--- config.mk ---
export PLATFORM = asap7
export DESIGN_NAME = apb_arbiter
export DESIGN_NICKNAME = d
export VERILOG_FILES = /design/src/rtl/apb_arbiter.sv
export SDC_FILE = /design/constraint.sdc
export NUM_CORES = 1
export LEC_CHECK = 0
export BUFFER_PORTS_ARGS = -buffer_cell BUFx2_ASAP7_75t_R
export CELL_PAD_IN_SITES_DETAIL_PLACEMENT = 0
export CELL_PAD_IN_SITES_GLOBAL_PLACEMENT = 1
export CORE_ASPECT_RATIO = 1.1
export CORE_MARGIN = 0.75
export CORE_UTILIZATION = 34
export CORNER = BC
export DETAILED_ROUTE_END_ITERATION = 8
export PLACE_DENSITY = 0.76
export SLEW_MARGIN = 20
export SYNTH_ARGS = -nofsm -noshare
export SYNTH_HDL_FRONTEND = slang
export SYNTH_SLANG_ARGS = --single-unit
--- constraint.sdc ---
# times in ps, capacitances in fF
create_clock -name clk -period 210 [get_ports clk]
set_input_delay 42 -clock clk [delete_from_list [all_inputs] [get_ports clk]]
set_output_delay 42 -clock clk [all_outputs]
set_load 3 [all_outputs]
--- src/rtl/apb_arbiter.sv ---
// Two-requester round-robin APB master sharing one slave between two clients.
// Define APB_TIMEOUT_EN to build the ACCESS-phase timeout abort (TIMEOUT_CYCLES).
module apb_arbiter #(
  parameter int TIMEOUT_CYCLES = 16
) (
  input  logic        clk,
  input  logic        reset,
  input  logic        req0_i,
  input  logic        req1_i,
  input  logic        wr0_i,
  input  logic        wr1_i,
  input  logic [9:0]  addr0_i,
  input  logic [9:0]  addr1_i,
  input  logic [31:0] wdata0_i,
  input  logic [31:0] wdata1_i,
  output logic        done0_o,
  output logic        done1_o,
  output logic [31:0] rdata_o,
  output logic        err_o,
  output logic        psel_o,
  output logic        penable_o,
  output logic        pwrite_o,
  output logic [9:0]  paddr_o,
  output logic [31:0] pwdata_o,
  input  logic [31:0] prdata_i,
  input  logic        pready_i
);

  typedef enum logic [1:0] {
    ST_IDLE   = 2'd0,
    ST_SETUP  = 2'd1,
    ST_ACCESS = 2'd2,
    ST_DONE   = 2'd3
  } state_t;

  state_t state_r;
  state_t next_state_s;
  logic   last_gnt_r;
  logic   winner_s;
  logic   grant_s;
  logic   timeout_s;

`ifdef APB_TIMEOUT_EN
  logic [7:0] tmo_cnt_r;

  // Abort when this stalled ACCESS cycle brings the count up to the limit
  always_comb begin
    timeout_s = 1'b0;
    if ((state_r == ST_ACCESS) && !pready_i &&
        ((int'(tmo_cnt_r) + 1) >= TIMEOUT_CYCLES)) begin
      timeout_s = 1'b1;
    end else begin
      timeout_s = 1'b0;
    end
  end

  // Stall counter: cleared on grant, saturating increment while pready is low
  always_ff @(posedge clk) begin
    if (!reset) begin
      tmo_cnt_r <= 8'd0;
    end else if (grant_s) begin
      tmo_cnt_r <= 8'd0;
    end else if ((state_r == ST_ACCESS) && !pready_i && (tmo_cnt_r != 8'hFF)) begin
      tmo_cnt_r <= tmo_cnt_r + 8'd1;
    end else begin
      tmo_cnt_r <= tmo_cnt_r;
    end
  end
`else
  // No counter in this build; the limit has no effect
  assign timeout_s = 1'b0 && (TIMEOUT_CYCLES > 0);
`endif

  // Round-robin pick and next-state decode
  always_comb begin
    winner_s     = 1'b0;
    grant_s      = 1'b0;
    next_state_s = state_r;
    if (req0_i && req1_i) begin
      winner_s = ~last_gnt_r;
    end else if (req1_i) begin
      winner_s = 1'b1;
    end else begin
      winner_s = 1'b0;
    end
    case (state_r)
      ST_IDLE: begin
        if (req0_i || req1_i) begin
          next_state_s = ST_SETUP;
          grant_s      = 1'b1;
        end else begin
          next_state_s = ST_IDLE;
        end
      end
      ST_SETUP:  next_state_s = ST_ACCESS;
      ST_ACCESS: begin
        if (pready_i || timeout_s) begin
          next_state_s = ST_DONE;
        end else begin
          next_state_s = ST_ACCESS;
        end
      end
      ST_DONE:   next_state_s = ST_IDLE;
      default:   next_state_s = ST_IDLE;
    endcase
  end

  // State, registered APB phase outputs, latched transfer and completion
  always_ff @(posedge clk) begin
    if (!reset) begin
      state_r    <= ST_IDLE;
      last_gnt_r <= 1'b1;
      psel_o     <= 1'b0;
      penable_o  <= 1'b0;
      pwrite_o   <= 1'b0;
      paddr_o    <= 10'd0;
      pwdata_o   <= 32'd0;
      rdata_o    <= 32'd0;
      done0_o    <= 1'b0;
      done1_o    <= 1'b0;
      err_o      <= 1'b0;
    end else begin
      state_r   <= next_state_s;
      psel_o    <= (next_state_s == ST_SETUP) || (next_state_s == ST_ACCESS);
      penable_o <= (next_state_s == ST_ACCESS);
      done0_o   <= (next_state_s == ST_DONE) && !last_gnt_r;
      done1_o   <= (next_state_s == ST_DONE) && last_gnt_r;
      err_o     <= (next_state_s == ST_DONE) && timeout_s;
      if (grant_s) begin
        last_gnt_r <= winner_s;
        pwrite_o   <= winner_s ? wr1_i    : wr0_i;
        paddr_o    <= winner_s ? addr1_i  : addr0_i;
        pwdata_o   <= winner_s ? wdata1_i : wdata0_i;
      end else begin
        last_gnt_r <= last_gnt_r;
        pwrite_o   <= pwrite_o;
        paddr_o    <= paddr_o;
        pwdata_o   <= pwdata_o;
      end
      // pready beats a same-cycle timeout; writes and aborts return zero
      if ((state_r == ST_ACCESS) && pready_i) begin
        rdata_o <= pwrite_o ? 32'd0 : prdata_i;
      end else if (timeout_s) begin
        rdata_o <= 32'd0;
      end else begin
        rdata_o <= rdata_o;
      end
    end
  end

endmodule

--- asap7_excerpts/config.mk ---
# From asap7/config.mk (excerpt)
# A value set with ?= is a default, which the design's own settings replace.
export DONT_USE_CELLS          = *x1p*_ASAP7* *xp*_ASAP7*
export DONT_USE_CELLS          += SDF* ICG*
export IO_PLACER_H             ?= M4
export IO_PLACER_V             ?= M5
export MIN_ROUTING_LAYER       ?= M2
export MIN_CLK_ROUTING_LAYER   ?= M4
export MAX_ROUTING_LAYER       ?= M7
--- asap7_excerpts/tech.lef ---
# From asap7/lef/asap7_tech_1x_201209.lef (excerpt)
LAYER M1
  TYPE ROUTING ;
  DIRECTION VERTICAL ;
  PITCH 0.036 ;
  WIDTH 0.018 ;
END M1
LAYER M2
  TYPE ROUTING ;
  DIRECTION HORIZONTAL ;
  WIDTH 0.018 ;
  PITCH 0.045 0.036 ;
END M2
LAYER M3
  TYPE ROUTING ;
  DIRECTION VERTICAL ;
  PITCH 0.036 ;
  WIDTH 0.018 ;
END M3
LAYER M4
  TYPE ROUTING ;
  DIRECTION HORIZONTAL ;
  PITCH 0.048 ;
  WIDTH 0.024 ;
END M4
LAYER M5
  TYPE ROUTING ;
  DIRECTION VERTICAL ;
  PITCH 0.048 ;
  WIDTH 0.024 ;
END M5
LAYER M6
  TYPE ROUTING ;
  DIRECTION HORIZONTAL ;
  PITCH 0.064 ;
  WIDTH 0.032 ;
END M6
LAYER M7
  TYPE ROUTING ;
  DIRECTION VERTICAL ;
  PITCH 0.064 ;
  WIDTH 0.032 ;
  TYPE ROUTING ;
  DIRECTION VERTICAL ;
END M7
# From asap7/lef/asap7sc7p5t_28_R_1x_220121a.lef (excerpt)
SITE asap7sc7p5t
  CLASS CORE ;
  SIZE 0.054 BY 0.270 ;
END asap7sc7p5t
--- asap7_excerpts/setRC.tcl ---
# From asap7/setRC.tcl (excerpt)
# kohm/um and fF/um, for estimates until the routed wires are extracted.
set_layer_rc -layer M2 -resistance 4.62311E-02 -capacitance 1.84542E-01
set_layer_rc -layer M3 -resistance 3.63251E-02 -capacitance 1.53955E-01
set_layer_rc -layer M4 -resistance 2.03083E-02 -capacitance 1.89434E-01
set_layer_rc -layer M5 -resistance 1.93005E-02 -capacitance 1.71593E-01
set_layer_rc -layer M6 -resistance 1.18619E-02 -capacitance 1.76146E-01
set_layer_rc -layer M7 -resistance 1.25311E-02 -capacitance 1.47030E-01
set_wire_rc -signal -resistance 3.23151E-02 -capacitance 1.73323E-01
set_wire_rc -clock -resistance 5.13971E-02 -capacitance 1.44549E-01
--- asap7_excerpts/cells.lib ---
/* An excerpt, not the whole library; the values are those that the flow read. It holds, for a
   selection of cell families, the type with the most instances after synthesis of run 1. Some cells
   of the worst setup path after synthesis of run 1 are included. Some of that path's arcs have
   their delay table, with only the index points near the path's slews and loads. Where several
   tables fit an arc's edges, the slowest sets its delay; tables that set no delay on this path are
   left out. Further tables are examples, with their first few index points only. Units and nominal
   conditions, the same in each file, are given once. Everything else is left out. */
/* asap7/lib/NLDM/asap7sc7p5t_AO_RVT_FF_nldm_211120.lib.gz */
library (asap7sc7p5t_AO_RVT_FF_nldm_211120) {
  delay_model : table_lookup;
  capacitive_load_unit (1,ff);
  leakage_power_unit : "1pW";
  time_unit : "1ps";
  voltage_unit : "1V";
  nom_temperature : 0;
  nom_voltage : 0.77;
  operating_conditions (PVT_0P77V_0C) {
    process : 1;
    temperature : 0;
    voltage : 0.77;
  }
  lu_table_template (delay_template_7x7_x1) {
    variable_1 : input_net_transition;
    variable_2 : total_output_net_capacitance;
  }
  cell (AO221x1_ASAP7_75t_R) {
    area : 0.1458;
    pin (Y) {
      direction : output;
      function : "(A1 * A2) + (B1 * B2) + (C)";
      timing () {
        related_pin : "C";
        timing_sense : positive_unate;
        timing_type : combinational;
        when : "(A1 * !A2 * B1 * !B2)";
        cell_fall (delay_template_7x7_x1) {
          index_1 ("5, 10, 20, 40");
          index_2 ("0.72, 1.44, 2.88");
          values ( \
            "20.9785, 23.5442, 27.8095", \
            "22.1031, 24.6781, 28.9409", \
            "24.3661, 26.9338, 31.2034", \
            "28.2095, 30.8302, 35.1951" \
          );
        }
      }
    }
    pin (A1) {
      direction : input;
      capacitance : 0.524398;
    }
    pin (A2) {
      direction : input;
      capacitance : 0.490212;
    }
    pin (B1) {
      direction : input;
      capacitance : 0.570435;
    }
    pin (B2) {
      direction : input;
      capacitance : 0.537586;
    }
    pin (C) {
      direction : input;
      capacitance : 0.534412;
    }
  }
}
/* asap7/lib/NLDM/asap7sc7p5t_INVBUF_RVT_FF_nldm_220122.lib.gz */
library (asap7sc7p5t_INVBUF_RVT_FF_nldm_211120) {
  lu_table_template (delay_template_7x7_x1) {
    variable_1 : input_net_transition;
    variable_2 : total_output_net_capacitance;
  }
  cell (BUFx2_ASAP7_75t_R) {
    area : 0.0729;
    pin (Y) {
      direction : output;
      function : "A";
      timing () {
        related_pin : "A";
        timing_sense : positive_unate;
        timing_type : combinational;
        cell_fall (delay_template_7x7_x1) {
          index_1 ("20, 40, 80");
          index_2 ("2.88, 5.76");
          values ( \
            "20.3794, 24.1683", \
            "25.2633, 29.1814", \
            "32.0679, 36.0939" \
          );
        }
      }
    }
    pin (A) {
      direction : input;
      capacitance : 0.577042;
    }
  }
  cell (INVx1_ASAP7_75t_R) {
    area : 0.04374;
    leakage_power () {
      value : 32.6162;
    }
    pin (Y) {
      direction : output;
      function : "!A";
    }
    pin (A) {
      direction : input;
      capacitance : 0.683716;
    }
  }
}
/* asap7/lib/NLDM/asap7sc7p5t_OA_RVT_FF_nldm_211120.lib.gz */
library (asap7sc7p5t_OA_RVT_FF_nldm_211120) {
  lu_table_template (delay_template_7x7_x1) {
    variable_1 : input_net_transition;
    variable_2 : total_output_net_capacitance;
  }
  cell (OA211x2_ASAP7_75t_R) {
    area : 0.11664;
    pin (Y) {
      direction : output;
      function : "(A1 * B * C) + (A2 * B * C)";
      timing () {
        related_pin : "B";
        timing_sense : positive_unate;
        timing_type : combinational;
        when : "(A1 * A2 * C)";
        cell_fall (delay_template_7x7_x1) {
          index_1 ("5, 10, 20");
          index_2 ("1.44, 2.88");
          values ( \
            "25.5709, 28.4498", \
            "27.1545, 30.0301", \
            "30.2822, 33.1619" \
          );
        }
      }
    }
    pin (A1) {
      direction : input;
      capacitance : 0.541166;
    }
    pin (A2) {
      direction : input;
      capacitance : 0.570419;
    }
    pin (B) {
      direction : input;
      capacitance : 0.437017;
    }
    pin (C) {
      direction : input;
      capacitance : 0.447261;
    }
  }
  cell (OAI21x1_ASAP7_75t_R) {
    area : 0.11664;
    pin (Y) {
      direction : output;
      function : "(!A1 * !A2) + (!B)";
      timing () {
        related_pin : "B";
        timing_sense : negative_unate;
        timing_type : combinational;
        when : "(!A1 * A2)";
        cell_fall (delay_template_7x7_x1) {
          index_1 ("5, 10");
          index_2 ("2.88, 5.76, 11.52");
          values ( \
            "10.8912, 16.7177, 28.2227", \
            "12.2977, 18.1639, 29.6751" \
          );
        }
      }
    }
    pin (A1) {
      direction : input;
      capacitance : 1.23921;
    }
    pin (A2) {
      direction : input;
      capacitance : 1.07892;
    }
    pin (B) {
      direction : input;
      capacitance : 1.37889;
    }
  }
}
/* asap7/lib/NLDM/asap7sc7p5t_SIMPLE_RVT_FF_nldm_211120.lib.gz */
library (asap7sc7p5t_SIMPLE_RVT_FF_nldm_250407) {
  lu_table_template (delay_template_7x7) {
    variable_1 : input_net_transition;
    variable_2 : total_output_net_capacitance;
  }
  power_lut_template (power_template_7x7) {
    variable_1 : input_transition_time;
    variable_2 : total_output_net_capacitance;
  }
  cell (AND2x2_ASAP7_75t_R) {
    area : 0.08748;
    cell_leakage_power : 91.3895;
    leakage_power () {
      value : 91.3895;
    }
    pin (Y) {
      direction : output;
      function : "(A * B)";
      internal_power () {
        related_pin : "B";
        rise_power (power_template_7x7) {
          index_1 ("5, 10");
          index_2 ("1.44, 2.88, 5.76");
          values ( \
            "0.577474, 0.596758, 0.615319", \
            "0.568742, 0.585598, 0.606037" \
          );
        }
      }
    }
    pin (A) {
      direction : input;
      capacitance : 0.565527;
    }
    pin (B) {
      direction : input;
      capacitance : 0.577011;
    }
  }
  cell (AND2x4_ASAP7_75t_R) {
    area : 0.1458;
    pin (Y) {
      direction : output;
      function : "(A * B)";
      timing () {
        related_pin : "B";
        timing_sense : positive_unate;
        timing_type : combinational;
        cell_rise (delay_template_7x7) {
          index_1 ("20, 40, 80");
          index_2 ("2.88, 5.76");
          values ( \
            "18.0845, 20.5913", \
            "21.4356, 23.9774", \
            "25.8018, 28.368" \
          );
        }
      }
    }
    pin (A) {
      direction : input;
      capacitance : 1.12829;
    }
    pin (B) {
      direction : input;
      capacitance : 1.0873;
    }
  }
}
/* asap7/lib/NLDM/asap7sc7p5t_SEQ_RVT_FF_nldm_220123.lib */
library (asap7sc7p5t_SEQ_RVT_FF_nldm_220123) {
  lu_table_template (delay_template_7x7) {
    variable_1 : input_net_transition;
    variable_2 : total_output_net_capacitance;
  }
  power_lut_template (passive_power_template_7x1) {
    variable_1 : input_transition_time;
  }
  cell (DFFHQNx1_ASAP7_75t_R) {
    area : 0.2916;
    leakage_power () {
      value : 150.698;
    }
    pin (QN) {
      direction : output;
      function : "IQN";
      timing () {
        related_pin : "CLK";
        timing_sense : non_unate;
        timing_type : rising_edge;
        cell_rise (delay_template_7x7) {
          index_1 ("5, 10");
          index_2 ("2.88, 5.76, 11.52");
          values ( \
            "42.5329, 51.6495, 67.6078", \
            "44.0722, 53.2093, 69.1807" \
          );
        }
      }
    }
    pin (CLK) {
      direction : input;
      capacitance : 0.52201;
      internal_power () {
        when : "(!D * !QN)";
        fall_power (passive_power_template_7x1) {
          index_1 ("5, 10");
          values ( \
            "0.729938, 0.724046" \
          );
        }
      }
    }
    pin (D) {
      direction : input;
      capacitance : 0.62135;
    }
    ff (IQN,IQNN) {
      clocked_on : "CLK";
      next_state : "!D";
    }
  }
}
Cells and area after synthesis of run 1, for the excerpt's cell types
- cells by type (library cell ; number ; area of all instances (µm²)):
    DFFHQNx1 ; 82 ; 23.911
    INVx1 ; 81 ; 3.543
    AND2x2 ; 49 ; 4.287
    AO221x1 ; 43 ; 6.269
    OA211x2 ; 43 ; 5.016
    BUFx2 ; 32 ; 2.333
    OAI21x1 ; 2 ; 0.233
    AND2x4 ; 1 ; 0.146
    other types (10) ; 48 ; 5.497
    all cells ; 381 ; 51.234

Cell delays on the worst setup path before layout of run 1
Ideal clock, no wire load.
- path type: register -> register
- launch clock arrival: 0.0 ps
- arcs (library cell ; arc ; transitions ; slew at the input (ps) ; output load (fF) ; arc delay (ps)):
    DFFHQNx1 ; CLK -> QN ; rise -> rise ; 0.0 ; 3.86 ; 44.1
    AND2x4 ; B -> Y ; rise -> rise ; 31.4 ; 2.01 ; 19.2
    OAI21x1 ; B -> Y ; rise -> fall ; 7.7 ; 4.44 ; 14.8
    BUFx2 ; A -> Y ; fall -> fall ; 24.3 ; 5.39 ; 24.7
    AO221x1 ; C -> Y ; fall -> fall ; 16.7 ; 0.43 ; 22.6
    OA211x2 ; B -> Y ; fall -> fall ; 7.4 ; 0.62 ; 24.7
- arrival time: 150.2 ps
- data required time: 199.9 ps
- path slack: 49.7 ps

==> results of run 1 <==
[registers in the layout (all words and copies together) (netlist names)]
register    flops
last_gnt_r      1
pwrite_o        1
rdata_o        32
done1_o         1
paddr_o        10
done0_o         1
pwdata_o       32
psel_o          1
state_r         2
penable_o       1
[stage by stage]
step / instance area, µm² / setup WS (ps) / hold WS [ps] / util (%) / instances
after floorplan: 51.2 / 49.7 / 42.5 / - / 381
after global placement: 66.5 / 24.9 / 42.9 / 44.9 / 650
after detailed placement: 66.5 / 24.1 / 43.2 / 44.9 / 650
after CTS: 68.0 / 36.5 / 7.81 / 46.0 / 664
after global routing: 68.0 / 23.2 / 5.51 / 46.0 / 664
final: 68.0 / 32.3 / 8.91 / 46.0 / 664
[power by group]
part	internal (W)	switching, W
logic	0.000299	0.000319
clock network	0.000157	0.000192
registers	0.000745	0.0000304
total	0.00120	0.000541
[cells in the final DEF, fill, tap and decap left out, drive strengths merged]
cell	instances
XOR2	1
OAI21	2
INV	84
AO21	3
AND2	50
AO32	32
OA21	2
OA211	43
BUF	224
DFFHQN	82
NAND2	2
AND4	1
TIELO	1
AO221	43
[worst max path at each step]
stage,end,slack [ps]
2_1_floorplan,paddr_o[0],50
6_report,pwdata_o[2],32
4_1_cts,pwdata_o[2],37
3_5_place_dp,pwdata_o[9],24
3_3_place_gp,pwdata_o[9],25
5_1_grt,pwdata_o[2],23
[cell type report]
type                       instances  area share [%]
timing repair buffer             212            23.0
inverter                          82            5.32
tie                                1          0.0643
clock inverter                     2           0.214
tap                               94            4.03
clock buffer                      12            1.97
sequential                        82            35.2
multi-input combinational        179            30.3
[layer usage]
| metal | track usage [%] | share of wire, % |
|---|---|---|
| M6 | 0 | 0 |
| M5 | 3.32 | 5.6 |
| M7 | 0 | 0 |
| M2 | 17.1 | 37 |
| M4 | 5.58 | 17 |
| M3 | 14.1 | 41 |
[kinds of logic after synthesis]
kind of cell / synth area share, %
compound gates: 30.7
xor+xnor: 0.313
buf+inv: 13.0
flops: 46.7
other cells: 0.0854
simple gates: 9.19
[worst max-delay path: stages (launching register included)]
cell,delay [ps]
DFFHQNx1,42
INVx1,16
AO21x2,51
AO221x1,32
OA211x2,19
==> results, run 1 <==
- The worst-case vdd ir drop is 6.61 mV.
- Compared with the post-synthesis result, the final layout area differs by 32.8%.
- The total number of clock tree sinks is 82.
- The number of input and output port buffers inserted is 201.
- The data required time of the worst path is 248 ps.
- The clock period could shrink to 178 ps.
- The post-detailed-routing wire length is 1250 µm.
- The endpoint of the worst-slack reg-to-reg timing path is pwdata_o[2].
- The final hold violation count is 0.
- The final critical-path share of the clock period is 84.6%.
- The data arrival time at the worst-slack endpoint is 216 ps.
- The post-cts gate resize count is 0.
- The antenna cell count is 0.
- The accumulated negative setup slack is 0 ps.
- For flop-to-flop paths, the worst setup slack is 32 ps.
- From left edge to right edge, the die measures 13.2 µm.
- After detailed routing, the average wire length per cell comes to 1.88 µm.
- The number of global-route vias before repair is 4,290.
- For this block, the initial DRC count from the detailed router was 174.
- The number of distinct library cells after synthesis is 18.
- STA classifies the critical path endpoint as a register.
- Buffers added to address setup during post-CTS repair amount to 0.
- At the later pin of the worst-skew pair, clock insertion delay measures 46 ps.
- The timing startpoint of the critical path is last_gnt_r.
- The leakage power figure is 39.2 nW.
- The average instance in the mapped netlist occupies 0.134 µm².
- The critical hold path startpoint is prdata_i[20].
- The class of the tightest hold or removal check is in2reg.
- Setup repair after global routing left no endpoint under its margin.
- The overall routing resource usage is 8.09%.
- The number of nets with antenna violations after detailed routing is 0.
- Across the routed clock network, the largest skew measured is 2.69 ps.
- The critical-path maximum fanout is 44.
- The routed length on M4 is 207 µm.
- The maximum clock frequency is 5630 MHz.
- The post-synthesis sequential element count is 82.
- The floorplan step defined a die boundary enclosing 190 µm².
- The relative slew slack is 69.0%.
- The main flop type after synthesis is DFFHQNx1.
- In the routed layout, each cell is associated on average with a via count of 6.50.
- The initial standard-cell utilization of the core is 34.6%.
- Counting the buffers created by CTS gives 9.
- The total chip power is 0.00174 W.
- After clock tree synthesis, the clock-pin slew on the worst setup and hold paths is 18 ps.
- Counting along the longest clock path gives a buffer depth of 2.
- When the netlist entered floorplanning its net count stood at 504.
- The detailed-routing wirelength on M2 is 466 µm.
- The M3 wire length is 507 µm.
- In the final layout, the multi-input gates occupy 20.6 µm².
- At the pin with the least slew margin, the transition time is 99.2 ps.
- The category of the most critical setup path is reg2reg.
- The number of pins with negative max-slew slack in the final report is 0.
- Setup violations remaining at the end of the flow were counted as 0.
- In this run the critical register-to-register path is launched from last_gnt_r.
- The net count of the finished layout is 690.
- TritonCTS built the clock tree.
- The pre-antenna-repair detailed-routing pass consisted of 4 iterations.
- Of the cells placed in the final design, the portion with a size suffix greater than 1 is 56.8%.
- The count of standard-cell rows is 47.
- After synthesis, the largest area contributor takes up 46.7% of total cell area.
- Entering global routing, the biggest net connects 48 pins.
- For this run, the number of Yosys warnings is 1.
- 203 I/O pins were placed.
- For this run, asynchronously set or reset flops after synthesis account for 0%.
- The register area share after synthesis is 46.7%.
- The area of the core region is 148 µm².
- Counting instances in the post-synthesis netlist gives the leading cell types as 82 x DFFHQNx1, 81 x INVx1, 49 x AND2x2.
- STA classifies the critical path startpoint as a register.
- The placer's final routability congestion estimate is 0.565.
- The cell with the most instances after synthesis is DFFHQNx1.
- The worst hold path cell count is 2.
- Across the run, the number of max-cap violations was 0.
- Power spread over the standard cell area amounts to 25,600 nW/µm².
- After detailed routing, the number of remaining DRC violations is 0.
- Synthesis produced a netlist whose cell count is 381.
- The H-tree was split into 3 levels.
- Summed over all nets, the half-perimeter wirelength after detailed placement is 949 µm.
- In the post-synthesis netlist, the biggest area contributors are DFFHQNx1 47%, AO221x1 12%, OA211x2 9.8%, AND2x2 8.4%, AO32x1 7.3%.
- The flow ran to the end, and the final reports show no timing, DRC or antenna violations.
- Counting the fill cells in the layout gives 779.
- The area of the mapped netlist is 51.2 µm².
- The final global-route overflow total is 0.
- The worst reg2reg path depth is 4.
- The area occupied by registers is 23.9 µm².
- The capture endpoint of the worst hold path is rdata_o[20].
- The first global-routing pass estimated 1990 µm of wire.
- The die height is 14.4 µm.
- The tree is rooted in a BUFx4.
- Summed over all instances, the cell type with the most area after synthesis is DFFHQNx1.
- The hold buffer count at cts is 0.
- The routed layout has 4,319 vias.
(Power assumes the default switching activity.)
==> run 2, diff against run 1 <==
- ABC_AREA: unset -> 1
- PLACE_DENSITY: 0.76 -> 0.73
- clock period: 210 -> 170 ps (I/O delays scaled with it)
==> run 2 against run 1 <==
Net effect:
- via count up 21%
- maximum frequency up 8.3%
- non-clock buffer count up 48
- worst setup slack worse by 26 ps
- area after synthesis up 33%
- flip-flop and latch count unchanged
- critical path depth up 2
==> results, run 2 <==
- The main flop type after synthesis is DFFHQNx1.
- The M4 track utilization from global routing came to 3.53% (-2.1 points).
- The number of nets in the final layout is 966 (+40%).
- The time the worst path needs with I/O delays and setup is 164 ps (-13.7 ps).
- The stage delay of the slowest cell on the critical path is 46 ps (-5 ps).
- The final setup violation count is 0 (unchanged).
- The cell taking the most area after synthesis is DFFHQNx1.
- The synthesized net count is 732 (+45%).
- The top-level I/O count came to 203 (unchanged).
- The root buffer cell is BUFx4.
- The post-detailed-routing wire length is 1500 µm (+20%).
- The total chip power is 0.00238 W (+37%).
- The half-perimeter wire length after placement was 1190 µm (+25%).
- The register area share after synthesis is 35.0% (-12 points).
- The area of the core region was 197 µm² (+33%).
- The number of input and output port buffers inserted came to 201 (unchanged).
- The post-synthesis instance total is 609 (+60%).
- The hold buffer count at cts is 27 (+27).
- The width of the chip is 15.0 µm (+14%).
- The average instance area after synthesis is 0.112 µm² (-17%).
- The relative slew slack was 78.1% (+9.1 points).
- The share of the synthesized area in the top cell type is 35.0% (-12 points).
- The leakage power figure is 54.3 nW (+38%).
- The total number of clock tree sinks is 82 (unchanged).
- The number of vias in the routed layout is 5,223 (+21%).
- The starting DRC count in detailed routing is 82 (-53%).
- The max-capacitance violation count is 0 (unchanged).
- STA classifies the critical path endpoint as a register.
- The accumulated negative setup slack is 0 ps (unchanged).
- In this design, the largest share of critical-path delay is due to flip-flops.
- The pin count of the biggest net entering global routing came to 45 (-6.3%).
- The initial standard-cell utilization of the core is 34.7% (+0.11 points).
- The worst-case register-to-register setup slack is 6 ps (-26 ps).
- Setup repair after global routing left no endpoint under its margin.
- The post-synthesis sequential element count was 82 (unchanged).
- The data arrival time at the worst-slack endpoint came to 199 ps (-17 ps).
- The level count of the clock H-tree came to 3 (unchanged).
- The area added between synthesis and finish is 32.6% (about the same).
- The number of distinct library cells after synthesis is 19 (+1).
- Sorting the synthesized cells by how often they occur yields 126 x INVx1, 111 x NAND2x1, 91 x NOR2x1.
- The final hold violation count came to 0 (unchanged).
- The number of buffers created by CTS came to 9 (unchanged).
- The number of remaining DRC errors is 0 (unchanged).
- The proportion of layout cells with a drive suffix above 1 is 37.2% (-20 points).
- The clock latency at the later pin of the worst-skew pair is 47 ps (about the same).
- The antenna cell count is 0 (unchanged).
- The clock slew at the register clock pins of the worst setup and hold paths is 19 ps (about the same).
- The worst-case vdd ir drop came to 5.46 mV (-17%).
- The overall routing resource usage is 7.70% (-0.40 points).
- In the post-synthesis netlist, the biggest area contributors are DFFHQNx1 35%, NAND2x1 14%, AOI21x1 13%, NOR2x1 12%, INVx1 8.1%.
- The maximum buffer depth of the clock tree came to 2 (unchanged).
- Among all stages on the critical path, the largest delay is contributed by DFFHQNx1.
- The run finished with clean final reports.
- The number of detailed-routing iterations run before antenna repair is 2 (-2).
- The transition at the pin with the smallest max-transition slack is 70.1 ps (-29.2 ps).
- The post-cts gate resize count is 0 (unchanged).
- The combined buffer and inverter count along the critical path is 2 (+1).
- The number of nets with antenna violations after detailed routing is 0 (unchanged).
- The die height came to 16.4 µm (+14%).
- In the final layout, the registers with the most flip-flops are pwdata_o x32, rdata_o x32, paddr_o x10.
- The count of standard-cell rows was 54 (+15%).
- The class of the tightest hold or removal check is in2reg.
- The placer's final routability congestion estimate is 0.543 (-3.8%).
- The final global-route overflow total is 0 (unchanged).
- The M2 capacity usage during global routing came to 17.0% (-0.18 points).
- By instance count, the leading cell after synthesis is INVx1.
- The maximum clock skew at final layout was 2.75 ps (+0.0671 ps).
- The critical path goes through INVx1 > NOR2x1 > NAND2x2 > BUFx6f > NAND2x1 > AOI21x1.
- TritonCTS built the clock tree.
- The M3 usage in global routing is 14.6% (+0.51 points).
- The detailed-route vias per instance came to 5.47 (-16%).
- The proportion of synthesized flip-flops having asynchronous set or reset is 0% (unchanged).
- The number of buffers inserted to repair setup after CTS is 0 (unchanged).
- The data required time of the worst path is 205 ps (-44 ps).
- The maximum clock frequency is 6100 MHz (+8.3%).
- The number of global-route vias before repair is 5,478 (+28%).
- The final critical-path share of the clock period came to 96.5% (+12 points).
- The critical-path maximum fanout is 33 (-25%).
- The power density over the cells is 26,200 nW/µm² (+2.4%).
- The first-pass GRT wire length is 2440 µm (+23%).
- In the layout the commonest cells are 238 x BUFx2, 126 x INVx1, 111 x NAND2x1.
- The average wire length per cell after detail routing is 1.57 µm (-17%).
- The layer with the highest usage after global routing is M2.
- The area of the mapped netlist came to 68.4 µm² (+33%).
- The nature of the critical path startpoint is a register.
- The most frequent standard cell in the layout excluding fill and tap cells is BUFx2.
- The critical path in this run is classified as reg2reg.
- The number of pins with negative max-slew slack in the final report came to 0 (unchanged).
- The floorplan die area is 246 µm² (+30%).
- The number of synthesis warnings was 1 (unchanged).
==> run 2: changes by cell type in the layout (fill, tap and decap cells not counted), sizes merged, moves of 45 or more <==
cell and delta:
NAND2 +110, BUF +50, AOI21 +75, NOR2 +91, INV +45
==> run 2: report_power, final <==
group          total (W)  internal (W)  switching (W)
logic           0.000982      0.000403       0.000578
registers       0.000914      0.000883      0.0000310
clock network   0.000482      0.000238       0.000245
total            0.00238       0.00152       0.000854
==> run 2: logic make-up (layout without fill, tap and decap cells) <==
family / after synthesis / in the layout / synth area share, %
AND/OR/NAND/NOR: 238 / 238 / 30.5
flip-flops: 82 / 82 / 35.0
buffers and inverters: 165 / 403 / 13.4
other: 1 / 1 / 0.0640
XOR/XNOR: 1 / 1 / 0.235
AO/OA/AOI/OAI: 122 / 122 / 20.8
==> run 2: worst register-to-register path, stage delays in order, from the launching register on <==
cell,delay (ps)
DFFHQNx1,46
INVx1,12
NOR2x1,13
NAND2x2,16
BUFx6f,26
NAND2x1,30
AOI21x1,10
==> run 2: per-stage QoR <==
step / instances / cell area [µm²] / util, % / hold WS [ps] / setup WS [ps]
floorplan: 609 / 68.4 / - / 39.0 / 21.9
global placement: 905 / 86.4 / 43.9 / 46.2 / 14.2
detailed placement: 905 / 86.4 / 43.9 / 46.5 / 13.1
CTS: 947 / 90.1 / 45.8 / 0.0169 / 6.84
global route: 955 / 90.7 / 46.1 / 0.00439 / 2.05
finish: 955 / 90.7 / 46.1 / 2.67 / 5.93
==> run 2: worst paths after layout <==
kind	to	depth (start not counted)	start
setup / recovery	rdata_o[0]	6	state_r[0]
hold / removal	pwdata_o[7]	3	wdata0_i[7]
hold reg to reg	pwdata_o[23]	3	pwdata_o[23]
setup reg to reg	rdata_o[0]	6	state_r[0]
==> run 2: per-layer routing <==
layer / vias up / wire, µm
M1: 2254 / -
M2: 2588 / 607
M3: 291 / 663
M4: 90 / 156
M5: 0 / 69
M6: 0 / 0
M7: - / 0
==> run 2: cell type report <==
type,count,area (µm²)
Inverter,128,5.66
Tap cell,108,3.15
Multi-Input combinational cell,361,35.3
Tie cell,1,0.0437
Clock inverter,1,0.0729
Sequential cell,82,23.9
Clock buffer,14,1.65
Timing Repair Buffer,260,20.9
Fill cell,1100,106
==> run 3, diff against run 2 <==
- ABC_AREA: 1 -> 0
- PLACE_DENSITY: 0.73 -> 0.76
==> run 3 against run 2 <==
Net effect:
- utilization rose by 2.8 points
- sequential power rose by 4.5%
- maximum frequency rose by 6.0%
- hold slack got worse by 0.29 ps
- total power rose by 1.9%
- first-iteration DRC count rose by 54%
- worst setup slack improved by 9.3 ps
- global-route usage rose by 0.36 points
- register-to-register slack improved by 9 ps
- die area fell by 23%
- non-clock buffer count fell by 11
- highest routed layer unchanged
==> results, run 3 (synthesis gave the netlist of run 1 again) <==
- The root buffer cell is BUFx4.
- The worst register-to-register path begins at last_gnt_r.
- The overall routing resource usage is 8.06% (+0.36 points).
- The max-capacitance violation count is 0 (unchanged).
- The nature of the critical path startpoint is a register.
- The final worst setup slack is 15.2 ps (+9.25 ps).
- The final critical-path share of the clock period is 91.1% (-5.4 points).
- The clock latency at the later pin of the worst-skew pair is 46 ps (about the same).
- The total number of clock tree sinks is 82 (unchanged).
- The level count of the clock H-tree is 3 (unchanged).
- The width of the chip is 13.2 µm (-12%).
- The M3 wire length is 562 µm (-15%).
- The worst-case register-to-register setup slack is 15 ps (+9 ps).
- The die height came to 14.4 µm (-12%).
- The half-perimeter wire length after placement is 959 µm (-19%).
- The power density over the cells is 33,500 nW/µm² (+28%).
- The time the worst path needs with I/O delays and setup is 155 ps (-9.25 ps).
- The instance area after placement is 67.5 µm² (-22%).
- The path class of the tightest hold or removal check is in2reg.
- The final global-route overflow total is 0 (unchanged).
- The top-level I/O count came to 203 (unchanged).
- The final hold violation count is 0 (unchanged).
- The critical-path maximum fanout is 26 (-21%).
- The detailed-routing wirelength on M2 was 476 µm (-22%).
- The relative slew slack came to 75.7% (-2.4 points).
- The antenna cell count is 0 (unchanged).
- The worst reg2reg path depth came to 5 (-1).
- The number of nets in the final layout is 727 (-25%).
- The number of remaining DRC errors is 0 (unchanged).
- The accumulated negative setup slack came to 0 ps (unchanged).
- The worst hold path cell count is 2 (-1).
- The routed length on M4 is 200 µm (+28%).
- The post-layout instance area is 72.4 µm² (-20%).
- Leaving out fill and tap cells, the most frequent cell in the layout is BUFx2.
- The first-pass GRT wire length is 2000 µm (-18%).
- The clock slew at the register clock pins of the worst setup and hold paths is 19 ps (about the same).
- In this run the worst setup path terminates at pwdata_o[16].
- The post-placement worst setup slack is 9.74 ps (-3.32 ps).
- The proportion of layout cells with a drive suffix above 1 was 59.6% (+22 points).
- The leakage power figure came to 42.9 nW (-21%).
- The number of buffers created by CTS is 9 (unchanged).
- The transition at the pin with the smallest max-transition slack came to 77.7 ps (+7.62 ps).
- Setup repair after global routing left no endpoint under its margin.
- The average wire length per cell after detail routing came to 1.85 µm (+18%).
- The count of standard-cell rows is 47 (-13%).
- The maximum clock frequency is 6460 MHz (+6.0%).
- The post-detailed-routing wire length is 1300 µm (-13%).
- The number of nets with antenna violations after detailed routing is 0 (unchanged).
- The number of pins with negative max-slew slack in the final report is 0 (unchanged).
- The floorplan die area is 190 µm² (-23%).
- The endpoint of the worst-slack reg-to-reg timing path is pwdata_o[16].
- The starting DRC count in detailed routing is 126 (+54%).
- In the final layout, the registers with the most flip-flops are pwdata_o x32, rdata_o x32, paddr_o x10.
- The area of the core region was 148 µm² (-25%).
- The total chip power is 0.00242 W (+1.9%).
- The critical path is of the reg2reg type.
- The data arrival time at the worst-slack endpoint is 201 ps (+2 ps).
- The maximum buffer depth of the clock tree was 2 (unchanged).
- The final hold slack was 2.39 ps (-0.288 ps).
- The run finished with clean final reports.
- The detailed-route vias per instance is 6.40 (+17%).
- The number of detailed-routing iterations run before antenna repair is 4 (+2).
- The final setup violation count was 0 (unchanged).
- The maximum clock skew at final layout is 2.15 ps (-0.604 ps).
- The filler cell count in the final layout came to 746 (-32%).
- The area added between synthesis and finish is 41.2%.
- The timing startpoint of the critical path is last_gnt_r.
- The pin count of the biggest net entering global routing is 48 (+6.7%).
- STA classifies the critical path endpoint as a register.
- The worst-case vdd ir drop is 7.29 mV (+33%).
- The placer's final routability congestion estimate is 0.573 (+5.5%).
- The number of vias in the routed layout is 4,499 (-14%).
- The data required time of the worst path is 216 ps (+11 ps).
- TritonCTS built the clock tree.
- The post-cts gate resize count was 0 (unchanged).
- The number of global-route vias before repair is 4,352 (-21%).
- Leaving out fill and tap cells, the most frequent cells in the layout are 232 x BUFx2, 82 x DFFHQNx1, 81 x INVx1.
- The initial standard-cell utilization of the core is 34.6% (-0.11 points).
- The number of input and output port buffers inserted is 201 (unchanged).
run 3: changes by cell type in the layout (fill, tap and decap cells not counted), sizes merged, moves of 47 or more:
| cell | change |
|---|---|
| AOI21 | -75 |
| NAND2 | -110 |
| NOR2 | -91 |
| INV | -47 |
run 3: through the flow:
stage	utilization, %	cells
after global routing	48.9	703
after detailed placement	45.6	656
after CTS	48.1	687
final	48.9	703
after global placement	45.6	656
after floorplan	-	381
run 3: layer usage:
metal  vias up  part of all wire, %  global-route usage (%)
M1        1791                    -                       -
M2        2231                   37                    16.5
M3         394                   43                    14.6
M4          83                   15                    5.54
M5           0                  4.8                    3.23
M6           0                    0                       0
M7           -                    0                       0
run 3: final cells by class:
| cell class | count | area, µm² | share of cell area, % |
|---|---|---|---|
| Sequential cell | 82 | 23.9 | 33.0 |
| Clock buffer | 16 | 2.64 | 3.65 |
| Multi-Input combinational cell | 179 | 20.6 | 28.5 |
| Tap cell | 94 | 2.74 | 3.79 |
| Tie cell | 1 | 0.0437 | 0.0604 |
| Timing Repair Buffer | 249 | 18.8 | 26.0 |
| Inverter | 82 | 3.62 | 5.00 |
run 3: critical path, stage by stage (launching register included):
cell and delay [ps]:
DFFHQNx1 43, INVx1 14, AO21x2 24, BUFx6f 18, AO221x1 24, OA211x2 25
run 3: timing repair:
| item | 4_1_cts | 5_1_grt |
|---|---|---|
| endpoints found under the hold margin | 15 | 16 |
| setup buffers | 0 | 0 |
| hold buffers | 15 | 16 |
run 3: how the worst min path moves through the flow:
| stage | startpoint | endpoint | slack, ps |
|---|---|---|---|
| 6_report | prdata_i[9] | rdata_o[9] | 2 |
| 3_3_place_gp | rdata_o[24] | rdata_o[24] | 43 |
| 5_1_grt | prdata_i[9] | rdata_o[9] | 0.02 |
| 2_1_floorplan | prdata_i[10] | rdata_o[10] | 40 |
| 3_5_place_dp | rdata_o[31] | rdata_o[31] | 43 |
| 4_1_cts | prdata_i[19] | rdata_o[19] | 0.07 |
run 3: where the power goes:
part / leakage [nW] / switching, W / internal, W / total (W)
Sequential: 13.3 / 0.0000346 / 0.000920 / 0.000955
Combinational: 27.3 / 0.000407 / 0.000397 / 0.000804
Clock: 2.37 / 0.000249 / 0.000416 / 0.000665
Total: 42.9 / 0.000691 / 0.00173 / 0.00242
